This run uses the IHP SG13G2 PDK with a modified .lib file. The gates' delay, capacitance and power values were changed, so the results differ from those of the original IHP SG13G2. The other PDK files (.lef, .gds, wire RC) are unchanged.

## config.mk

```make
export PLATFORM = ihp-sg13g2
export DESIGN_NAME = l1_threshold_servo
export DESIGN_NICKNAME = d
export VERILOG_FILES = /design/src/rtl/l1_threshold_servo_pkg.sv /design/src/rtl/l1_threshold_servo_step.sv /design/src/rtl/l1_threshold_servo.sv
export SDC_FILE = /design/constraint.sdc
export NUM_CORES = 1
export LEC_CHECK = 0
export ABC_AREA = 1
export ABC_CLOCK_PERIOD_IN_PS = 9500
export BUFFER_PORTS_ARGS = -buffer_cell sg13g2_buf_2
export CAP_MARGIN = 40
export CORE_MARGIN = 25
export CORE_UTILIZATION = 30
export DETAILED_ROUTE_END_ITERATION = 8
export LIB_FILES = /design/modified/sg13g2_stdcell_typ_1p20V_25C.lib
export MAX_ROUTING_LAYER = Metal4
export PLACE_DENSITY = 0.54
export SETUP_SLACK_MARGIN = 0.4
export SYNTH_ARGS = -nofsm -noshare
export SYNTH_HDL_FRONTEND = slang
export SYNTH_HIERARCHICAL = 1
export SYNTH_SLANG_ARGS = --single-unit
```

## constraint.sdc

```tcl
create_clock -name wb_clk_i -period 9.5 [get_ports wb_clk_i]
set_clock_uncertainty 0.15 [all_clocks]
set_input_delay 1.9 -clock wb_clk_i [delete_from_list [all_inputs] [get_ports wb_clk_i]]
set_output_delay 1.9 -clock wb_clk_i [all_outputs]
set_load 0.01 [all_outputs]
```

## src/rtl/l1_threshold_servo_pkg.sv

```systemverilog
`default_nettype none
// ============================================================================
// Module   : l1_threshold_servo_pkg
// Purpose  : Shared L1 trigger definitions: servo FSM state encoding, default
//            L1 register-map addresses and a beam address helper.
// Ports    : none (package)
// Revision : 1.0 - initial release
// ============================================================================
package l1_threshold_servo_pkg;

    typedef logic [2:0] state_t;

    localparam state_t c_st_idle    = 3'd0;
    localparam state_t c_st_rd_cnt  = 3'd1;
    localparam state_t c_st_rd_thr  = 3'd2;
    localparam state_t c_st_calc    = 3'd3;
    localparam state_t c_st_wr_thr  = 3'd4;
    localparam state_t c_st_next    = 3'd5;
    localparam state_t c_st_wr_ctrl = 3'd6;

    localparam logic [12:0] c_thr_base   = 13'h0800;
    localparam logic [12:0] c_cnt_base   = 13'h0C00;
    localparam logic [12:0] c_ctrl_addr  = 13'h1800;
    localparam logic [31:0] c_update_val = 32'h0000_0002;

    // Per-beam registers are word spaced: base + 4*beam.
    function automatic logic [12:0] beam_addr(input logic [12:0] base,
                                              input logic [5:0]  beam);
        return base + {5'b0, beam, 2'b00};
    endfunction

endpackage
`default_nettype wire

```

## src/rtl/l1_threshold_servo_step.sv

```systemverilog
`default_nettype none
// ============================================================================
// Module   : l1_servo_step
// Purpose  : Combinational threshold update for one beam. Raises the
//            threshold when the count is above the deadband, lowers it when
//            below, with saturating bounds and clamped results.
// Ports    : i_count, i_target, i_tol (32b), i_thr, i_step (18b) -> o_new_thr
// Revision : 1.0 - initial release
// ============================================================================
module l1_servo_step #(
    parameter logic [17:0] THR_MIN = 18'd0,
    parameter logic [17:0] THR_MAX = 18'h3FFFF
) (
    input  logic [31:0] i_count,
    input  logic [31:0] i_target,
    input  logic [31:0] i_tol,
    input  logic [17:0] i_thr,
    input  logic [17:0] i_step,
    output logic [17:0] o_new_thr
);

    logic [32:0] w_hi_raw;
    logic [32:0] w_lo_raw;
    logic [31:0] w_hi;
    logic [31:0] w_lo;
    logic [18:0] w_up;
    logic [18:0] w_dn;
    logic [17:0] w_up_clamp;
    logic [17:0] w_dn_clamp;

    always_comb begin
        // Deadband edges in 33 bits; the carry/borrow bit selects saturation.
        w_hi_raw = {1'b0, i_target} + {1'b0, i_tol};
        w_lo_raw = {1'b0, i_target} - {1'b0, i_tol};
        w_hi     = w_hi_raw[32] ? 32'hFFFF_FFFF : w_hi_raw[31:0];
        w_lo     = w_lo_raw[32] ? 32'd0         : w_lo_raw[31:0];

        // Step in 19 bits so an overflow or underflow is visible before clamping.
        w_up       = {1'b0, i_thr} + {1'b0, i_step};
        w_dn       = {1'b0, i_thr} - {1'b0, i_step};
        w_up_clamp = (w_up > {1'b0, THR_MAX}) ? THR_MAX : w_up[17:0];
        w_dn_clamp = (w_dn[18] || (w_dn[17:0] < THR_MIN)) ? THR_MIN : w_dn[17:0];

        if (i_count > w_hi) begin
            o_new_thr = w_up_clamp;
        end else if (i_count < w_lo) begin
            o_new_thr = w_dn_clamp;
        end else begin
            o_new_thr = i_thr;
        end
    end

endmodule
`default_nettype wire

```

## src/rtl/l1_threshold_servo.sv

```systemverilog
`default_nettype none
// ============================================================================
// Module   : l1_threshold_servo
// Purpose  : Wishbone master that sweeps all beams after each count-done
//            pulse, reads count and threshold, nudges the threshold toward
//            the target rate and commits changes with a control write.
// Ports    : wb_clk_i, wb_rstn_i         - clock, async active-low reset
//            wb_cyc/stb/we/adr/dat/sel_o - Wishbone master request
//            wb_ack_i, wb_dat_i          - Wishbone response
//            trigger_count_done_i        - new counts valid (1-cycle pulse)
//            servo_en_i, target_i, tol_i, step_i - servo control
//            busy_o, overrun_o, beam_o   - status
// Revision : 1.0 - initial release
// ============================================================================
module l1_threshold_servo
    import l1_threshold_servo_pkg::*;
#(
    parameter int          NBEAMS     = 46,
    parameter logic [12:0] THR_BASE   = c_thr_base,
    parameter logic [12:0] CNT_BASE   = c_cnt_base,
    parameter logic [12:0] CTRL_ADDR  = c_ctrl_addr,
    parameter logic [31:0] UPDATE_VAL = c_update_val,
    parameter logic [17:0] THR_MIN    = 18'd0,
    parameter logic [17:0] THR_MAX    = 18'h3FFFF
) (
    input  logic        wb_clk_i,
    input  logic        wb_rstn_i,
    output logic        wb_cyc_o,
    output logic        wb_stb_o,
    output logic        wb_we_o,
    output logic [12:0] wb_adr_o,
    output logic [31:0] wb_dat_o,
    output logic [3:0]  wb_sel_o,
    input  logic        wb_ack_i,
    input  logic [31:0] wb_dat_i,
    input  logic        trigger_count_done_i,
    input  logic        servo_en_i,
    input  logic [31:0] target_i,
    input  logic [31:0] tol_i,
    input  logic [17:0] step_i,
    output logic        busy_o,
    output logic        overrun_o,
    output logic [5:0]  beam_o
);

    localparam logic [5:0] c_last_beam = 6'(NBEAMS - 1);

    state_t      r_state, w_state_next;
    logic [5:0]  r_beam,  w_beam_next;
    logic [31:0] r_count;
    logic [17:0] r_thr;
    logic [17:0] w_new_thr;
    logic        r_changed, r_pending, r_overrun;

    logic        r_cyc,  w_cyc_next;
    logic        r_we,   w_we_next;
    logic [12:0] r_adr,  w_adr_next;
    logic [31:0] r_dat,  w_dat_next;
    logic [3:0]  r_sel,  w_sel_next;

    // An ack only counts while a request is outstanding; stale acks are dropped.
    logic w_ack, w_start;
    assign w_ack   = r_cyc & wb_ack_i;
    assign w_start = servo_en_i & (trigger_count_done_i | r_pending);

    l1_servo_step #(
        .THR_MIN (THR_MIN),
        .THR_MAX (THR_MAX)
    ) u_step (
        .i_count   (r_count),
        .i_target  (target_i),
        .i_tol     (tol_i),
        .i_thr     (r_thr),
        .i_step    (step_i),
        .o_new_thr (w_new_thr)
    );

    // State register
    always_ff @(posedge wb_clk_i or negedge wb_rstn_i) begin
        if (!wb_rstn_i) begin
            r_state <= c_st_idle;
            r_beam  <= '0;
        end else begin
            r_state <= w_state_next;
            r_beam  <= w_beam_next;
        end
    end

    // Next-state logic
    always_comb begin
        w_state_next = r_state;
        w_beam_next  = r_beam;
        case (r_state)
            c_st_idle: begin
                if (w_start) begin
                    w_state_next = c_st_rd_cnt;
                    w_beam_next  = '0;
                end
            end
            c_st_rd_cnt:  if (w_ack) w_state_next = c_st_rd_thr;
            c_st_rd_thr:  if (w_ack) w_state_next = c_st_calc;
            c_st_calc:    w_state_next = (w_new_thr != r_thr) ? c_st_wr_thr : c_st_next;
            c_st_wr_thr:  if (w_ack) w_state_next = c_st_next;
            c_st_next: begin
                if (!servo_en_i) begin
                    w_state_next = c_st_idle;
                end else if (r_beam == c_last_beam) begin
                    w_state_next = r_changed ? c_st_wr_ctrl : c_st_idle;
                end else begin
                    w_state_next = c_st_rd_cnt;
                    w_beam_next  = r_beam + 6'd1;
                end
            end
            c_st_wr_ctrl: if (w_ack) w_state_next = c_st_idle;
            default:      w_state_next = c_st_idle;
        endcase
    end

    // Output logic: bus request for the state being entered. The request drops
    // in the cycle after an ack, so back-to-back reads get a one-cycle gap.
    always_comb begin
        w_cyc_next = 1'b0;
        w_we_next  = 1'b0;
        w_adr_next = '0;
        w_dat_next = '0;
        w_sel_next = 4'h0;
        case (w_state_next)
            c_st_rd_cnt: begin
                w_cyc_next = ~w_ack;
                w_adr_next = beam_addr(CNT_BASE, w_beam_next);
            end
            c_st_rd_thr: begin
                w_cyc_next = ~w_ack;
                w_adr_next = beam_addr(THR_BASE, w_beam_next);
            end
            c_st_wr_thr: begin
                w_cyc_next = ~w_ack;
                w_we_next  = 1'b1;
                w_adr_next = beam_addr(THR_BASE, w_beam_next);
                w_dat_next = {14'b0, w_new_thr};
                w_sel_next = 4'hF;
            end
            c_st_wr_ctrl: begin
                w_cyc_next = ~w_ack;
                w_we_next  = 1'b1;
                w_adr_next = CTRL_ADDR;
                w_dat_next = UPDATE_VAL;
                w_sel_next = 4'hF;
            end
            default: ;
        endcase
    end

    always_ff @(posedge wb_clk_i or negedge wb_rstn_i) begin
        if (!wb_rstn_i) begin
            r_cyc <= 1'b0;
            r_we  <= 1'b0;
            r_adr <= '0;
            r_dat <= '0;
            r_sel <= 4'h0;
        end else begin
            r_cyc <= w_cyc_next;
            r_we  <= w_we_next;
            r_adr <= w_adr_next;
            r_dat <= w_dat_next;
            r_sel <= w_sel_next;
        end
    end

    // Datapath captures and sweep bookkeeping
    always_ff @(posedge wb_clk_i or negedge wb_rstn_i) begin
        if (!wb_rstn_i) begin
            r_count   <= '0;
            r_thr     <= '0;
            r_changed <= 1'b0;
            r_pending <= 1'b0;
            r_overrun <= 1'b0;
        end else begin
            if (r_state == c_st_rd_cnt && w_ack) r_count <= wb_dat_i;
            if (r_state == c_st_rd_thr && w_ack) r_thr   <= wb_dat_i[17:0];

            if (r_state == c_st_idle && w_start) begin
                r_changed <= 1'b0;
            end else if (r_state == c_st_wr_thr && w_ack) begin
                r_changed <= 1'b1;
            end

            // A pulse while sweeping is remembered once; a second one is an overrun.
            if (r_state == c_st_idle) begin
                if (w_start) r_pending <= 1'b0;
            end else if (trigger_count_done_i) begin
                r_pending <= 1'b1;
                if (r_pending) r_overrun <= 1'b1;
            end
        end
    end

    assign wb_cyc_o  = r_cyc;
    assign wb_stb_o  = r_cyc;
    assign wb_we_o   = r_we;
    assign wb_adr_o  = r_adr;
    assign wb_dat_o  = r_dat;
    assign wb_sel_o  = r_sel;
    assign busy_o    = (r_state != c_st_idle);
    assign overrun_o = r_overrun;
    assign beam_o    = r_beam;

endmodule
`default_nettype wire
```

## ihp-sg13g2_excerpts/config.mk

```make
# Some lines of ihp-sg13g2/config.mk
# A value set with ?= is a default, which the design's own settings replace.
export DONT_USE_CELLS += \
sg13g2_lgcp_1 \
sg13g2_sighold \
sg13g2_slgcp_1 \
sg13g2_dfrbp_2
export IO_PLACER_V ?= Metal2
export IO_PLACER_H ?= Metal3
export CORE_MARGIN ?= 17.5
export PLACE_DENSITY ?= 0.65
export MIN_ROUTING_LAYER    ?= Metal2
export MAX_ROUTING_LAYER    ?= Metal5
```

## ihp-sg13g2_excerpts/tech.lef

```lef
# Some lines of ihp-sg13g2/lef/sg13g2_tech.lef
LAYER Metal1
  TYPE ROUTING ;
  DIRECTION HORIZONTAL ;
  PITCH 0.42 ;
  WIDTH 0.16 ;
END Metal1
LAYER Metal2
  TYPE ROUTING ;
  DIRECTION VERTICAL ;
  PITCH 0.48 ;
  WIDTH 0.20 ;
END Metal2
LAYER Metal3
  TYPE ROUTING ;
  DIRECTION HORIZONTAL ;
  PITCH 0.42 ;
  WIDTH 0.20 ;
END Metal3
LAYER Metal4
  TYPE ROUTING ;
  DIRECTION VERTICAL ;
  PITCH 0.48 ;
  WIDTH 0.20 ;
END Metal4
LAYER Metal5
  TYPE ROUTING ;
  DIRECTION HORIZONTAL ;
  PITCH 0.42 ;
  WIDTH 0.20 ;
END Metal5
# Some lines of ihp-sg13g2/lef/sg13g2_stdcell.lef
SITE CoreSite
  CLASS CORE ;
  SIZE 0.48 BY 3.78 ;
END CoreSite
```

## ihp-sg13g2_excerpts/setRC.tcl

```tcl
# Some lines of ihp-sg13g2/setRC.tcl
# Resistance in kohm and capacitance in pF, per um of wire. Final timing uses extracted values instead.
set_layer_rc -layer Metal2 -resistance 2.53519E-03 -capacitance 1.69121E-04
set_layer_rc -layer Metal3 -resistance 1.54329E-03 -capacitance 1.82832E-04
set_layer_rc -layer Metal4 -resistance 6.31424E-04 -capacitance 1.66454E-04
set_layer_rc -layer Metal5 -resistance 6.84051E-04 -capacitance 8.57431E-05
set_wire_rc -signal -resistance 2.07259E-03 -capacitance 1.73072E-04
set_wire_rc -clock -resistance 2.48603E-03 -capacitance 1.44812E-04
```

## ihp-sg13g2_excerpts/modified/cells.lib

```liberty
/* modified .lib (not the original values) */
/* Excerpt of the modified library that the flow read. Cells: for some kinds of gate, the type with
   the most instances after synthesis (run 1). It also covers part of the worst setup path after
   synthesis (run 1). Some of that path's arcs have their delay table, with only the index points
   near the path's slews and loads. Of an arc's conditions, only those that set its delay on the
   path are kept. The other tables are samples, cut to their first index points. Everything else is
   left out. */
/* /design/modified/sg13g2_stdcell_typ_1p20V_25C.lib (modified) */
library (sg13g2_stdcell_typ_1p20V_25C) {
  delay_model : table_lookup;
  capacitive_load_unit (1,pf);
  leakage_power_unit : "1pW";
  time_unit : "1ns";
  voltage_unit : "1V";
  input_threshold_pct_fall : 50;
  input_threshold_pct_rise : 50;
  nom_voltage : 1.2;
  output_threshold_pct_fall : 50;
  output_threshold_pct_rise : 50;
  slew_lower_threshold_pct_fall : 20;
  slew_lower_threshold_pct_rise : 20;
  slew_upper_threshold_pct_fall : 80;
  slew_upper_threshold_pct_rise : 80;
  power_lut_template (POWER_7x7ds1) {
    variable_1 : input_transition_time;
    variable_2 : total_output_net_capacitance;
  }
  lu_table_template (TIMING_DELAY_7x7ds1) {
    variable_1 : input_net_transition;
    variable_2 : total_output_net_capacitance;
  }
  power_lut_template (passive_POWER_7x1ds1) {
    variable_1 : input_transition_time;
  }
  cell (sg13g2_a21oi_1) {
    area : 9.072;
    cell_leakage_power : 85.8578;
    pin (Y) {
      direction : "output";
      function : "!((A1*A2)+B1)";
      internal_power () {
        related_pin : "B1";
        rise_power (POWER_7x7ds1) {
          index_1 ("0.0186, 0.0966");
          index_2 ("0.001, 0.0234");
          values ( \
            "0.0020284, 0.00243311", \
            "0.00197463, 0.00220801" \
          );
        }
      }
    }
    pin (A1) {
      direction : "input";
      capacitance : 0.00213988;
    }
    pin (A2) {
      direction : "input";
      capacitance : 0.00216514;
    }
    pin (B1) {
      direction : "input";
      capacitance : 0.00204359;
    }
  }
  cell (sg13g2_a21oi_2) {
    area : 14.5152;
    pin (Y) {
      direction : "output";
      function : "!((A1*A2)+B1)";
      timing () {
        related_pin : "B1";
        timing_sense : negative_unate;
        timing_type : combinational;
        when : "(A1 * !A2)";
        cell_rise (TIMING_DELAY_7x7ds1) {
          index_1 ("0.0186, 0.0966, 0.174");
          index_2 ("0.001, 0.0468");
          values ( \
            "0.050249, 0.221497", \
            "0.0825679, 0.265543", \
            "0.101461, 0.307919" \
          );
        }
      }
    }
    pin (A1) {
      direction : "input";
      capacitance : 0.00412726;
    }
    pin (A2) {
      direction : "input";
      capacitance : 0.004317;
    }
    pin (B1) {
      direction : "input";
      capacitance : 0.00400448;
    }
  }
  cell (sg13g2_and2_1) {
    area : 9.072;
    cell_leakage_power : 126.601;
    pin (X) {
      direction : "output";
      function : "(A*B)";
      timing () {
        related_pin : "A";
        timing_sense : positive_unate;
        timing_type : combinational;
        cell_rise (TIMING_DELAY_7x7ds1) {
          index_1 ("0.0186, 0.0966, 0.174");
          index_2 ("0.001, 0.0234, 0.039");
          values ( \
            "0.0941424, 0.191816, 0.253875", \
            "0.139852, 0.238908, 0.300858", \
            "0.169848, 0.270077, 0.332348" \
          );
        }
      }
    }
    pin (A) {
      direction : "input";
      capacitance : 0.0021866;
    }
    pin (B) {
      direction : "input";
      capacitance : 0.00218106;
    }
  }
  cell (sg13g2_buf_1) {
    area : 7.2576;
    cell_leakage_power : 76.1187;
    pin (X) {
      direction : "output";
      function : "A";
    }
    pin (A) {
      direction : "input";
      capacitance : 0.00237656;
    }
  }
  cell (sg13g2_buf_16) {
    area : 45.36;
    pin (X) {
      direction : "output";
      function : "A";
      timing () {
        related_pin : "A";
        timing_sense : positive_unate;
        timing_type : combinational;
        cell_rise (TIMING_DELAY_7x7ds1) {
          index_1 ("0.0186, 0.0966");
          index_2 ("0.001, 0.3744");
          values ( \
            "0.0749993, 0.174122", \
            "0.125437, 0.22616" \
          );
        }
      }
    }
    pin (A) {
      direction : "input";
      capacitance : 0.0179024;
    }
  }
  cell (sg13g2_dfrbpq_1) {
    area : 48.9888;
    cell_leakage_power : 311.415;
    pin (Q) {
      direction : "output";
      function : "IQ";
      timing () {
        related_pin : "CLK";
        timing_sense : non_unate;
        timing_type : rising_edge;
        cell_rise (TIMING_DELAY_7x7ds1) {
          index_1 ("0.0186, 0.0966, 0.174");
          index_2 ("0.001, 0.0234");
          values ( \
            "0.173506, 0.245927", \
            "0.21521, 0.288269", \
            "0.243703, 0.316628" \
          );
        }
      }
    }
    pin (CLK) {
      direction : "input";
      capacitance : 0.00299125;
      internal_power () {
        rise_power (passive_POWER_7x1ds1) {
          index_1 ("0.0186, 0.0966");
          values ( \
            "0.00751182, 0.00724914" \
          );
        }
      }
    }
    pin (D) {
      direction : "input";
      capacitance : 0.00153319;
    }
    pin (RESET_B) {
      direction : "input";
      capacitance : 0.00549359;
    }
    ff (IQ,IQN) {
      clear : "RESET_B'";
      clocked_on : "CLK";
      next_state : "D";
    }
  }
  cell (sg13g2_inv_1) {
    area : 5.4432;
    cell_leakage_power : 34.0217;
    pin (Y) {
      direction : "output";
      function : "!(A)";
      timing () {
        related_pin : "A";
        timing_sense : negative_unate;
        timing_type : combinational;
        cell_fall (TIMING_DELAY_7x7ds1) {
          index_1 ("0.0186, 0.0966, 0.174");
          index_2 ("0.001, 0.0234");
          values ( \
            "0.0296269, 0.107501", \
            "0.0591295, 0.175596", \
            "0.0751061, 0.226324" \
          );
        }
      }
    }
    pin (A) {
      direction : "input";
      capacitance : 0.00295347;
    }
  }
  cell (sg13g2_mux2_1) {
    area : 18.144;
    cell_leakage_power : 150.267;
    pin (X) {
      direction : "output";
      function : "(!S*A0)+(S*A1)";
      timing () {
        related_pin : "A0";
        timing_sense : positive_unate;
        timing_type : combinational;
        cell_rise (TIMING_DELAY_7x7ds1) {
          index_1 ("0.0186, 0.0966, 0.174");
          index_2 ("0.001, 0.0234");
          values ( \
            "0.108867, 0.206182", \
            "0.157805, 0.255578", \
            "0.191107, 0.290111" \
          );
        }
      }
    }
    pin (A0) {
      direction : "input";
      capacitance : 0.00291958;
    }
    pin (A1) {
      direction : "input";
      capacitance : 0.00302884;
    }
    pin (S) {
      direction : "input";
      capacitance : 0.00530283;
    }
  }
  cell (sg13g2_nand2_1) {
    area : 7.2576;
    cell_leakage_power : 34.9356;
    pin (Y) {
      direction : "output";
      function : "!(A*B)";
      timing () {
        related_pin : "B";
        timing_sense : negative_unate;
        timing_type : combinational;
        cell_fall (TIMING_DELAY_7x7ds1) {
          index_1 ("0.0966, 0.174, 0.3294");
          index_2 ("0.001, 0.0234");
          values ( \
            "0.0978988, 0.270698", \
            "0.121313, 0.322029", \
            "0.151426, 0.406041" \
          );
        }
      }
      internal_power () {
        related_pin : "B";
        rise_power (POWER_7x7ds1) {
          index_1 ("0.0186, 0.0966");
          index_2 ("0.001, 0.0234, 0.039");
          values ( \
            "0.00132352, 0.00142363, 0.00140688", \
            "0.00122002, 0.00133127, 0.00133479" \
          );
        }
      }
    }
    pin (A) {
      direction : "input";
      capacitance : 0.00222217;
    }
    pin (B) {
      direction : "input";
      capacitance : 0.00229315;
    }
  }
  cell (sg13g2_nor2_1) {
    area : 7.2576;
    cell_leakage_power : 67.168;
    pin (Y) {
      direction : "output";
      function : "!(A+B)";
      timing () {
        related_pin : "B";
        timing_sense : negative_unate;
        timing_type : combinational;
        cell_rise (TIMING_DELAY_7x7ds1) {
          index_1 ("0.0186, 0.0966");
          index_2 ("0.001, 0.0234");
          values ( \
            "0.0588365, 0.278687", \
            "0.0968084, 0.337292" \
          );
        }
      }
    }
    pin (A) {
      direction : "input";
      capacitance : 0.00310149;
    }
    pin (B) {
      direction : "input";
      capacitance : 0.00297744;
    }
  }
  cell (sg13g2_o21ai_1) {
    area : 9.072;
    cell_leakage_power : 105.111;
    pin (Y) {
      direction : "output";
      function : "!((A1+A2)*B1)";
      timing () {
        related_pin : "A1";
        timing_sense : negative_unate;
        timing_type : combinational;
        cell_rise (TIMING_DELAY_7x7ds1) {
          index_1 ("0.0186, 0.0966, 0.174, 0.3294");
          index_2 ("0.001, 0.0234");
          values ( \
            "0.0882308, 0.295188", \
            "0.12586, 0.337962", \
            "0.150327, 0.37457", \
            "0.185038, 0.441568" \
          );
        }
      }
    }
    pin (A1) {
      direction : "input";
      capacitance : 0.00323669;
    }
    pin (A2) {
      direction : "input";
      capacitance : 0.00320698;
    }
    pin (B1) {
      direction : "input";
      capacitance : 0.00308124;
    }
  }
  cell (sg13g2_or2_1) {
    area : 9.072;
    cell_leakage_power : 91.916;
    pin (X) {
      direction : "output";
      function : "(A+B)";
      timing () {
        related_pin : "B";
        timing_sense : positive_unate;
        timing_type : combinational;
        cell_rise (TIMING_DELAY_7x7ds1) {
          index_1 ("0.174, 0.3294");
          index_2 ("0.001, 0.0234");
          values ( \
            "0.111027, 0.180207", \
            "0.141545, 0.214299" \
          );
        }
      }
    }
    pin (A) {
      direction : "input";
      capacitance : 0.00249344;
    }
    pin (B) {
      direction : "input";
      capacitance : 0.00232009;
    }
  }
  cell (sg13g2_tielo) {
    area : 7.2576;
    cell_leakage_power : 41.6506;
    pin (L_LO) {
      direction : "output";
      function : "0";
    }
  }
  cell (sg13g2_xnor2_1) {
    area : 14.5152;
    cell_leakage_power : 136.337;
    pin (Y) {
      direction : "output";
      function : "!(A^B)";
      timing () {
        related_pin : "A";
        timing_sense : positive_unate;
        timing_type : combinational;
        when : "B";
        cell_rise (TIMING_DELAY_7x7ds1) {
          index_1 ("0.0186, 0.0966");
          index_2 ("0.001, 0.0234");
          values ( \
            "0.138557, 0.267716", \
            "0.197429, 0.328459" \
          );
        }
      }
    }
    pin (A) {
      direction : "input";
      capacitance : 0.00460987;
    }
    pin (B) {
      direction : "input";
      capacitance : 0.00417241;
    }
  }
}
```

(results with the modified .lib)
# Use of the excerpt's cells after synthesis (run 1)
# synth_cell_usage
cell_type	n	total_area_um2
a21oi_1	217	1968.6
inv_1	216	1175.7
nand2_1	185	1342.7
nor2_1	174	1262.8
dfrbpq_1	91	4458.0
o21ai_1	77	698.5
xnor2_1	73	1059.6
buf_1	38	275.8
a21oi_2	37	537.1
or2_1	28	254.0
mux2_1	16	290.3
buf_16	6	272.2
and2_1	6	54.4
tielo	1	7.3
types not in the excerpt (22)	260	2833.0
all cells	1425	16489.9

# Worst setup path after synthesis (run 1), arc by arc
# OpenSTA, ideal clock, no wires.
# synth_path_start
path_kind	input port to flip-flop
input_arrival_ns	1.9000
# synth_path_arcs
cell_type	arc	edges	input_slew_ns	fanout	load_cap_pF	arc_delay_ns	t_out_ns
xnor2_1	A -> Y	fall -> fall	0.0000	5	0.0166	0.2475	2.1475
o21ai_1	A1 -> Y	fall -> rise	0.2182	2	0.0083	0.2360	2.3836
a21oi_2	A1 -> Y	rise -> fall	0.1782	2	0.0072	0.1240	2.5076
o21ai_1	A2 -> Y	fall -> rise	0.0893	2	0.0083	0.1825	2.6901
a21oi_2	A1 -> Y	rise -> fall	0.1746	2	0.0072	0.1232	2.8133
o21ai_1	A2 -> Y	fall -> rise	0.0832	2	0.0083	0.1793	2.9926
a21oi_2	A1 -> Y	rise -> fall	0.1744	2	0.0072	0.1232	3.1158
o21ai_1	A2 -> Y	fall -> rise	0.0832	2	0.0083	0.1793	3.2951
a21oi_2	A1 -> Y	rise -> fall	0.1744	2	0.0072	0.1232	3.4182
o21ai_1	A2 -> Y	fall -> rise	0.0832	2	0.0083	0.1793	3.5975
a21oi_2	A1 -> Y	rise -> fall	0.1744	2	0.0072	0.1232	3.7207
o21ai_1	A2 -> Y	fall -> rise	0.0832	2	0.0083	0.1793	3.9000
[23 not listed]	n/a	n/a	n/a	n/a	n/a	n/a	n/a
buf_16	A -> X	rise -> rise	0.0505	10	0.0409	0.1063	7.4096
a21oi_2	A1 -> Y	rise -> fall	0.0342	1	0.0039	0.0600	7.4696
a21oi_2	B1 -> Y	fall -> rise	0.0435	2	0.0074	0.0851	7.5547
xnor2_1	A -> Y	rise -> rise	0.0763	1	0.0024	0.1902	7.7449
nand2_1	B -> Y	rise -> fall	0.1188	1	0.0029	0.1200	7.8649
nor2_1	B -> Y	fall -> rise	0.0773	1	0.0022	0.1006	7.9655
nand2_1	A -> Y	rise -> fall	0.0820	2	0.0056	0.1170	8.0824
o21ai_1	A1 -> Y	fall -> rise	0.0903	3	0.0098	0.2064	8.2888
or2_1	B -> X	rise -> rise	0.1792	1	0.0091	0.1372	8.4261
buf_8	A -> X	rise -> rise	0.0533	10	0.0452	0.1208	8.5468
and2_1	A -> X	rise -> rise	0.0497	1	0.0030	0.1212	8.6680
inv_1	A -> Y	rise -> fall	0.0421	1	0.0015	0.0407	8.7087
# synth_capture
t_arrival_ns	8.7087
t_required_ns	9.2176
path_slack_ns	0.5088

(results with the modified .lib)
==> results of run 1 <==
[through the flow]
step           total power [mW]  util [%]  instance area (um2)  std cells
2_1_floorplan              1.15         -                16600       1442
3_3_place_gp               1.41      34.5                18600       1715
3_5_place_dp               1.42      34.5                18600       1715
4_1_cts                    1.73      36.3                19600       1759
5_1_grt                    2.00      37.8                20400       1815
6_report                   1.82      37.8                20400       1815
[power groups by stage]
| stage | clock, mW | combinational, mW | sequential [mW] |
|---|---|---|---|
| after floorplan | 0 | 0.600 | 0.546 |
| final | 0.293 | 0.945 | 0.581 |
| after detailed placement | 0 | 0.835 | 0.588 |
| after CTS | 0.302 | 0.846 | 0.584 |
| after global routing | 0.316 | 1.08 | 0.601 |
| after global placement | 0 | 0.822 | 0.587 |
[synth_stat cells, types with 2 or more instances]
cell,count,share of area [%]
nor3_1,5,0.28
nand2_1,185,8.1
or2_1,28,1.5
inv_4,2,0.13
inv_2,3,0.13
dlygate4sd2_1,2,0.18
nand3_1,47,2.6
nand2b_2,2,0.18
a221oi_1,6,0.53
dfrbpq_1,91,27
mux2_1,16,1.8
nor2_1,174,7.7
o21ai_1,77,4.2
nor2_2,15,0.99
nor2b_1,58,3.2
xnor2_1,73,6.4
nor3_2,2,0.20
a21oi_2,37,3.3
inv_1,216,7.1
nand3b_1,5,0.39
or3_1,6,0.46
buf_8,9,1.3
nand4_1,2,0.13
a22oi_1,30,2.0
buf_1,38,1.7
a21oi_1,217,12
buf_4,2,0.18
nand2b_1,25,1.4
xor2_1,11,0.97
nor2b_2,9,0.69
and2_1,6,0.33
buf_16,6,1.7
nand2_2,17,1.1
[how the worst max path moves through the flow]
| stage | slack [ns] | to |
|---|---|---|
| after floorplan | 0.51 | wb_sel_o[2] |
| after global placement | -0.26 | wb_adr_o[11] |
| after detailed placement | -0.39 | wb_dat_o[6] |
| after CTS | 0.15 | wb_adr_o[11] |
| after global routing | -0.58 | wb_dat_o[17] |
| final | 0.16 | wb_dat_o[17] |
[critical path: cells and delay by family]
| family | cells | cell delay (ns) |
|---|---|---|
| and+or+nand+nor | 9 | 1.11 |
| buffers and inverters | 31 | 3.17 |
| AOI/OAI and AO/OA | 21 | 3.17 |
| xor gates and xnor gates | 1 | 0.14 |
[flip-flops by register name, indices dropped and copies added (netlist names)]
register / count
r_state: 3
beam_o: 6
r_thr: 18
wb_adr_o: 9
overrun_o: 1
r_changed: 1
wb_dat_o: 18
r_count: 32
wb_sel_o: 1
wb_cyc_o: 1
r_pending: 1
[what timing repair did]
action	4_1_cts	5_1_grt
setup endpoints to repair	27	29
gates resized for setup	3	62
pin swaps	5	47
setup buffers	22	56
cloned	0	0
hold buffers	0	0
[cell type report]
| cell class | instances | area, um2 |
|---|---|---|
| clock inverters | 5 | 27.2 |
| clock buffers | 17 | 749 |
| flip-flops and latches | 91 | 4460 |
| fillers | 3663 | 33500 |
| inverters | 221 | 1220 |
| multi-input cells | 1055 | 10200 |
| repair buffers | 408 | 3620 |
| tie cells | 18 | 131 |
[metal layers]
metal	up-vias	GRT usage (%)	share of wire [%]
Metal3	163	10.9	45
Metal2	4291	15.2	52
Metal1	5373	-	-
Metal5	-	-	0
Metal4	0	0.153	2.8
[logic make-up after synthesis]
kind of cell	count (synthesis)	share of synthesized area (%)
other	1	0.0440
buffers and inverters	278	12.4
multiplexers	16	1.76
XOR/XNOR	84	7.39
flip-flops	91	27.0
AO/OA/AOI/OAI	367	21.9
AND/OR/NAND/NOR	588	29.5
==> impl_metrics.py, run 1 <==
metrics = {
    "timing": {
        "fin_crit_ns": 9.34,
        "maxSlewHeadroom_pct": 75.7,
        "fin_hold_ws_ns": 0.197,
        "fin_crit_sh_pct": 98.3,
        "max_freq_ghz": 0.107,
        "rsz0062_at_grt": "true",
        "tns_ns": 0,
        "fin_ws_ns": 0.163,
        "drv_fanout": 1,
        "worst_pin_slew_ns": 0.610,
        "finalSetupViolations": 0,
        "report.final.slew_viol_count": 0,
        "final-hold-violation-count": 0,
    },
    "route": {
        "dr_wl_metal3_um": 18700,
        "drc": 0,
        "wl_metal4_um": 1140,
        "wl_metal2_um": 21300,
        "viasPerCell": 5.41,
        "detail-route-antenna-nets": 0,
        "drt_iter0_drc": 469,
        "wl_um": 41100,
        "routed-via-count": 9827,
        "drt_first_pass_iters": 4,
        "wl_per_cell_um": 22.7,
    },
    "power_and_ir_drop": {
        "ir_drop_uv": 1960,
        "p_sw_share_pct": 43.7,
        "p_seq_share_pct": 31.9,
        "clkPwrFrac_pct": 16.1,
        "internal_power_mw": 1.02,
        "p_comb_share_pct": 51.9,
        "power.switching_mw": 0.795,
        "p_leak_nw": 1550,
        "power_density_nw_per_um2": 89.3,
    },
    "yosys": {
        "yosysSeqAreaShare_pct": 27.0,
        "avgSynthCellArea_um2": 11.6,
        "ys.flop_type": "dfrbpq_1",
        "synth_seq_cells": 91,
        "synth_cell_types": 36,
        "ys_warn_count": 4,
        "syn-instance-count": 1425,
        "netlist_area_um2": 16500,
    },
    "floorplanning": {
        "die_w_um": 284,
        "pin_count": 179,
        "start_util_pct": 30.6,
        "well_tap_count": 0,
        "rows": 61,
        "core_area_um2": 53900,
        "die_height_um": 284,
        "die-area_um2": 80900,
    },
    "final_layout": {
        "mostFrequentLayoutCells": "buf_1 (219), inv_1 (218), a21oi_1 (201), nor2_1 (171), buf_2 (168)",
        "final_common_cell": "buf_1",
        "drive_above_1_share_pct": 18.5,
        "nets": 1931,
        "antenna_cells": 0,
        "syn2layout_area_growth_pct": 23.5,
    },
    "critical_path": {
        "crit_top_cell": "buf_1",
        "crit_start": "target_i[1]",
        "critical_path.max_stage_delay_ns": 0.23,
        "reg2regPathDepth": 50,
        "endpoint_kind": "register",
        "worstReg2RegEnd": "wb_dat_o[9]",
        "crit_required_ns": 9.64,
        "worstPathArrival_ns": 9.48,
        "timing.rr.start": "r_thr[2]",
        "cp-start-kind": "primary input",
        "r2r_slack_ns": 2.62,
        "path_max_fanout": 6,
        "cp_slowest_cell": "nand2b_2",
        "crit_type": "primary input to register",
    },
    "place": {
        "place.gp.congestion": 0.649,
        "port_buffers": 160,
        "hpwl_um": 34300,
        "dp_worst_setup_slack_ns": -0.386,
    },
    "global_route": {
        "grt_max_degree": 17,
        "grt_pass1_vias": 9775,
        "grt_util_all_layers_pct": 8.92,
        "grt_pass1_wl_um": 61600,
        "grt_antenna_before_repair": 0,
        "gr-total-overflow": 0,
    },
    "min_path": {
        "min_path_cells": 2,
        "hold_class": "register to register",
        "min-delay-start": "overrun_o",
        "min_to": "overrun_o",
    },
    "clock_tree": {
        "cts_max_level": 4,
        "insertion_delay_ns": 0.43,
        "cts_made_buffers": 17,
        "tritoncts": "done",
        "root_buffer": "buf_8",
        "clkSinkCount": 91,
        "clk_pin_slew_worst_paths_ns": 0.05,
        "clock_path_buffers": 2,
    },
    "outcome": {
        "violations": "fanout limit",
        "outcome": "finished, violations left",
    },
    "job": {
        "cap_violations": 0,
    },
}
No activity file was read; power rests on OpenSTA's default activity.
==> inputs of run 2 (changes only) <==
--- a/config.mk
+++ b/config.mk
@@ -5,16 +5,16 @@
 export SDC_FILE = /design/constraint.sdc
 export NUM_CORES = 1
 export LEC_CHECK = 0
-export ABC_AREA = 1
 export ABC_CLOCK_PERIOD_IN_PS = 9500
 export BUFFER_PORTS_ARGS = -buffer_cell sg13g2_buf_2
 export CAP_MARGIN = 40
 export CORE_MARGIN = 25
 export CORE_UTILIZATION = 30
 export DETAILED_ROUTE_END_ITERATION = 8
+export HOLD_SLACK_MARGIN = 0.06
 export LIB_FILES = /design/modified/sg13g2_stdcell_typ_1p20V_25C.lib
 export MAX_ROUTING_LAYER = Metal4
-export PLACE_DENSITY = 0.54
+export PLACE_DENSITY = 0.53
 export SETUP_SLACK_MARGIN = 0.4
 export SYNTH_ARGS = -nofsm -noshare
 export SYNTH_HDL_FRONTEND = slang
(results with the modified .lib)
==> run 2 against run 1 <==
  * The run still ends with fanout limit unresolved
  * Clock power is essentially flat
  * Area after synthesis grew 34%
  * Sequential share of layout area is 3.2 points lower
  * Largest power group unchanged
  * Highest routed layer unchanged
==> impl_metrics.py, run 2 <==
metrics = {
    "outcome": {
        "outcome": "finished, violations left",
        "violations": "fanout limit",
    },
    "route": {
        "drt_iter0_drc": 842,
        "wl_per_cell_um": 28.1,
        "wl_um": 56200,
        "drt_first_pass_iters": 5,
        "viasPerCell": 6.36,
        "drc": 0,
        "routed-via-count": 12700,
        "detail-route-antenna-nets": 0,
    },
    "final_layout": {
        "final_cell_area_um2": 23900,
        "regArea_um2": 4460,
        "mostFrequentLayoutCells": "buf_2 (173), nor2_1 (158), o21ai_1 (152), nand2_1 (149), buf_1 (146)",
        "final_util_pct": 32.9,
        "syn2layout_area_growth_pct": 7.93,
        "final_common_cell": "buf_2",
        "nets": 2116,
        "antenna_cells": 0,
        "drive_above_1_share_pct": 13.4,
        "fillers": 5023,
        "largest-register": "r_count",
        "multi_input_area_um2": 14900,
        "largest_register_ffs": 32,
    },
    "place": {
        "hpwl_um": 47400,
        "place.gp.congestion": 0.636,
        "port_buffers": 160,
        "placed_cell_area_um2": 22400,
    },
    "global_route": {
        "gr-total-overflow": 0,
        "grt_pass1_vias": 12500,
        "grt_util_all_layers_pct": 9.52,
        "grt_pass1_wl_um": 84000,
        "grt_antenna_before_repair": 0,
        "grt_max_degree": 17,
    },
    "yosys": {
        "synth_cell_types": 43,
        "netlist_area_um2": 22100,
        "avgSynthCellArea_um2": 11.8,
        "synth.top_cells.by_count": "nor2_1 (160), buf_1 (157), o21ai_1 (152), nand2_1 (151), a21oi_1 (148)",
        "synth.area.top_cells": "dfrbpq_1 (20%), xnor2_1 (6.6%), o21ai_1 (6.2%)",
        "synth_seq_cells": 91,
        "synth_top_area_share_pct": 20.2,
        "yosysTopAreaCell": "dfrbpq_1",
        "yosysSeqAreaShare_pct": 20.2,
        "ys.flop_type": "dfrbpq_1",
        "synth.most_common_cell": "nor2_1",
        "syn-instance-count": 1872,
        "ys_warn_count": 4,
    },
    "critical_path": {
        "path_max_fanout": 8,
        "reg2regPathDepth": 31,
        "crit_buf_inv": 7,
        "crit_top_cell": "nor4_2",
        "r2r_slack_ns": 2.26,
        "cp-start-kind": "primary input",
        "endpoint_kind": "register",
        "cp_slowest_cell": "and2_2",
        "cpLargestDelayFamily": "simple AND/OR/NAND/NOR gates",
        "timing.rr.start": "r_thr[0]",
        "worstReg2RegEnd": "wb_dat_o[6]",
        "worstPathArrival_ns": 8.76,
        "crit_type": "primary input to register",
        "crit_required_ns": 9.65,
        "critical_path.max_stage_delay_ns": 0.37,
    },
    "clock_tree": {
        "clock_path_buffers": 2,
        "tritoncts": "done",
        "cts_made_buffers": 17,
        "root_buffer": "buf_8",
        "clk_pin_slew_worst_paths_ns": 0.05,
        "clkSinkCount": 91,
        "cts_max_level": 4,
        "ctsHoldBuffers": 0,
        "insertion_delay_ns": 0.43,
    },
    "floorplanning": {
        "start_util_pct": 30.5,
        "pin_count": 179,
        "well_tap_count": 0,
        "core_area_um2": 72700,
        "die_height_um": 322,
        "die-area_um2": 103000,
        "rows": 71,
        "die_w_um": 322,
    },
    "power_and_ir_drop": {
        "power.switching_mw": 0.847,
        "p_sw_share_pct": 45.4,
        "ir_drop_uv": 1250,
        "internal_power_mw": 1.02,
        "clkPwrFrac_pct": 15.6,
        "p_comb_share_pct": 53.3,
        "p_seq_share_pct": 31.2,
        "power_density_nw_per_um2": 78.1,
        "p_leak_nw": 2240,
    },
    "timing": {
        "report.final.slew_viol_count": 0,
        "drv_fanout": 1,
        "fin_crit_ns": 8.61,
        "max_freq_ghz": 0.116,
        "fin_crit_sh_pct": 90.6,
        "worst_pin_slew_ns": 1.17,
        "finalSetupViolations": 0,
        "maxSlewHeadroom_pct": 53.3,
        "final-hold-violation-count": 0,
        "rsz0062_at_grt": "true",
    },
    "min_path": {
        "hold_class": "register to register",
        "min-delay-start": "overrun_o",
        "min_path_cells": 1,
        "min_to": "overrun_o",
    },
    "job": {
        "cap_violations": 0,
    },
}
run 2: changes by cell type in the layout (fill, tap and decap cells not counted), moves of 27 or more:
cell,change
a21oi_1,-58
buf_1,-73
nand2b_1,+34
a221oi_1,+40
a21oi_2,-46
mux2_1,+47
xnor2_1,+27
nor3_1,+38
a22oi_1,+28
a21o_1,+37
o21ai_1,+75
xor2_1,+30
and2_1,+58
inv_1,-115
run 2: cells by family (layout without fill, tap and decap cells):
logic type,count (synthesis),after routing,share of synthesized area [%]
AOI/OAI and AO/OA,445,445,20.5
xor gates and xnor gates,141,141,9.25
and+or+nand+nor,781,781,31.9
DFF,91,91,20.2
muxes,63,63,5.17
other,1,18,0.0328
buffers and inverters,350,461,13.0
run 2: metal layers:
metal / up-vias / wire, um / track usage, %
Metal1: 6607 / - / -
Metal3: 314 / 25100 / 11.2
Metal2: 5801 / 29100 / 16.7
Metal5: - / 0 / -
Metal4: 0 / 1990 / 0.222
run 2: how the worst max path moves through the flow:
| stage | start | endpoint | depth (start not counted) |
|---|---|---|---|
| 6_report | tol_i[1] | wb_dat_o[6] | 35 |
| 5_1_grt | tol_i[1] | wb_dat_o[6] | 34 |
| 4_1_cts | target_i[9] | wb_dat_o[2] | 33 |
| 3_5_place_dp | target_i[1] | wb_dat_o[10] | 31 |
| 3_3_place_gp | target_i[9] | wb_dat_o[8] | 32 |
| 2_1_floorplan | target_i[0] | wb_dat_o[8] | 41 |
run 2: worst reg2reg max path, delay by kind of cell, from the launching register on:
kind / cells / stage delay [ns]
buffers and inverters: 4 / 0.90
and+or+nand+nor: 15 / 3.40
DFF: 1 / 0.29
AOI/OAI and AO/OA: 10 / 1.89
xor gates and xnor gates: 1 / 0.25
muxes: 1 / 0.24
run 2: what timing repair did:
action,4_1_cts,5_1_grt
pin swaps,3,91
endpoints found under the hold margin,0,0
resized for setup,1,51
setup buffers,3,41
endpoints found under the setup margin,16,29
run 2: power groups by stage:
stage                     Combinational, mW  Clock [mW]  Sequential, mW
after global placement                0.943           0           0.584
after CTS                             0.962       0.298           0.582
after detailed placement              0.956           0           0.585
after floorplan                       0.737           0           0.519
final                                 0.994       0.291           0.581
after global routing                   1.13       0.311           0.598
run 2: area by class of cell:
cell class | instances | area share (%)
Multi-Input combinational cell | 1430 | 62.5
Sequential cell | 91 | 18.7
Timing Repair Buffer | 338 | 12.7
Clock buffer | 17 | 3.14
Inverter | 101 | 2.33
Tie cell | 18 | 0.547
Clock inverter | 5 | 0.114
run 2: stage by stage:
step                setup WS [ns]  total power, mW  TNS (ns)  hold WS, ns  instances
floorplan                    1.05             1.26         0        0.171       1889
global placement           -0.165             1.53     -3.03        0.166       1934
detailed placement         -0.119             1.54     -1.75        0.171       1934
CTS                         0.426             1.84         0        0.186       1959
global route                0.188             2.03         0        0.200       2000
finish                      0.894             1.87         0        0.179       2000
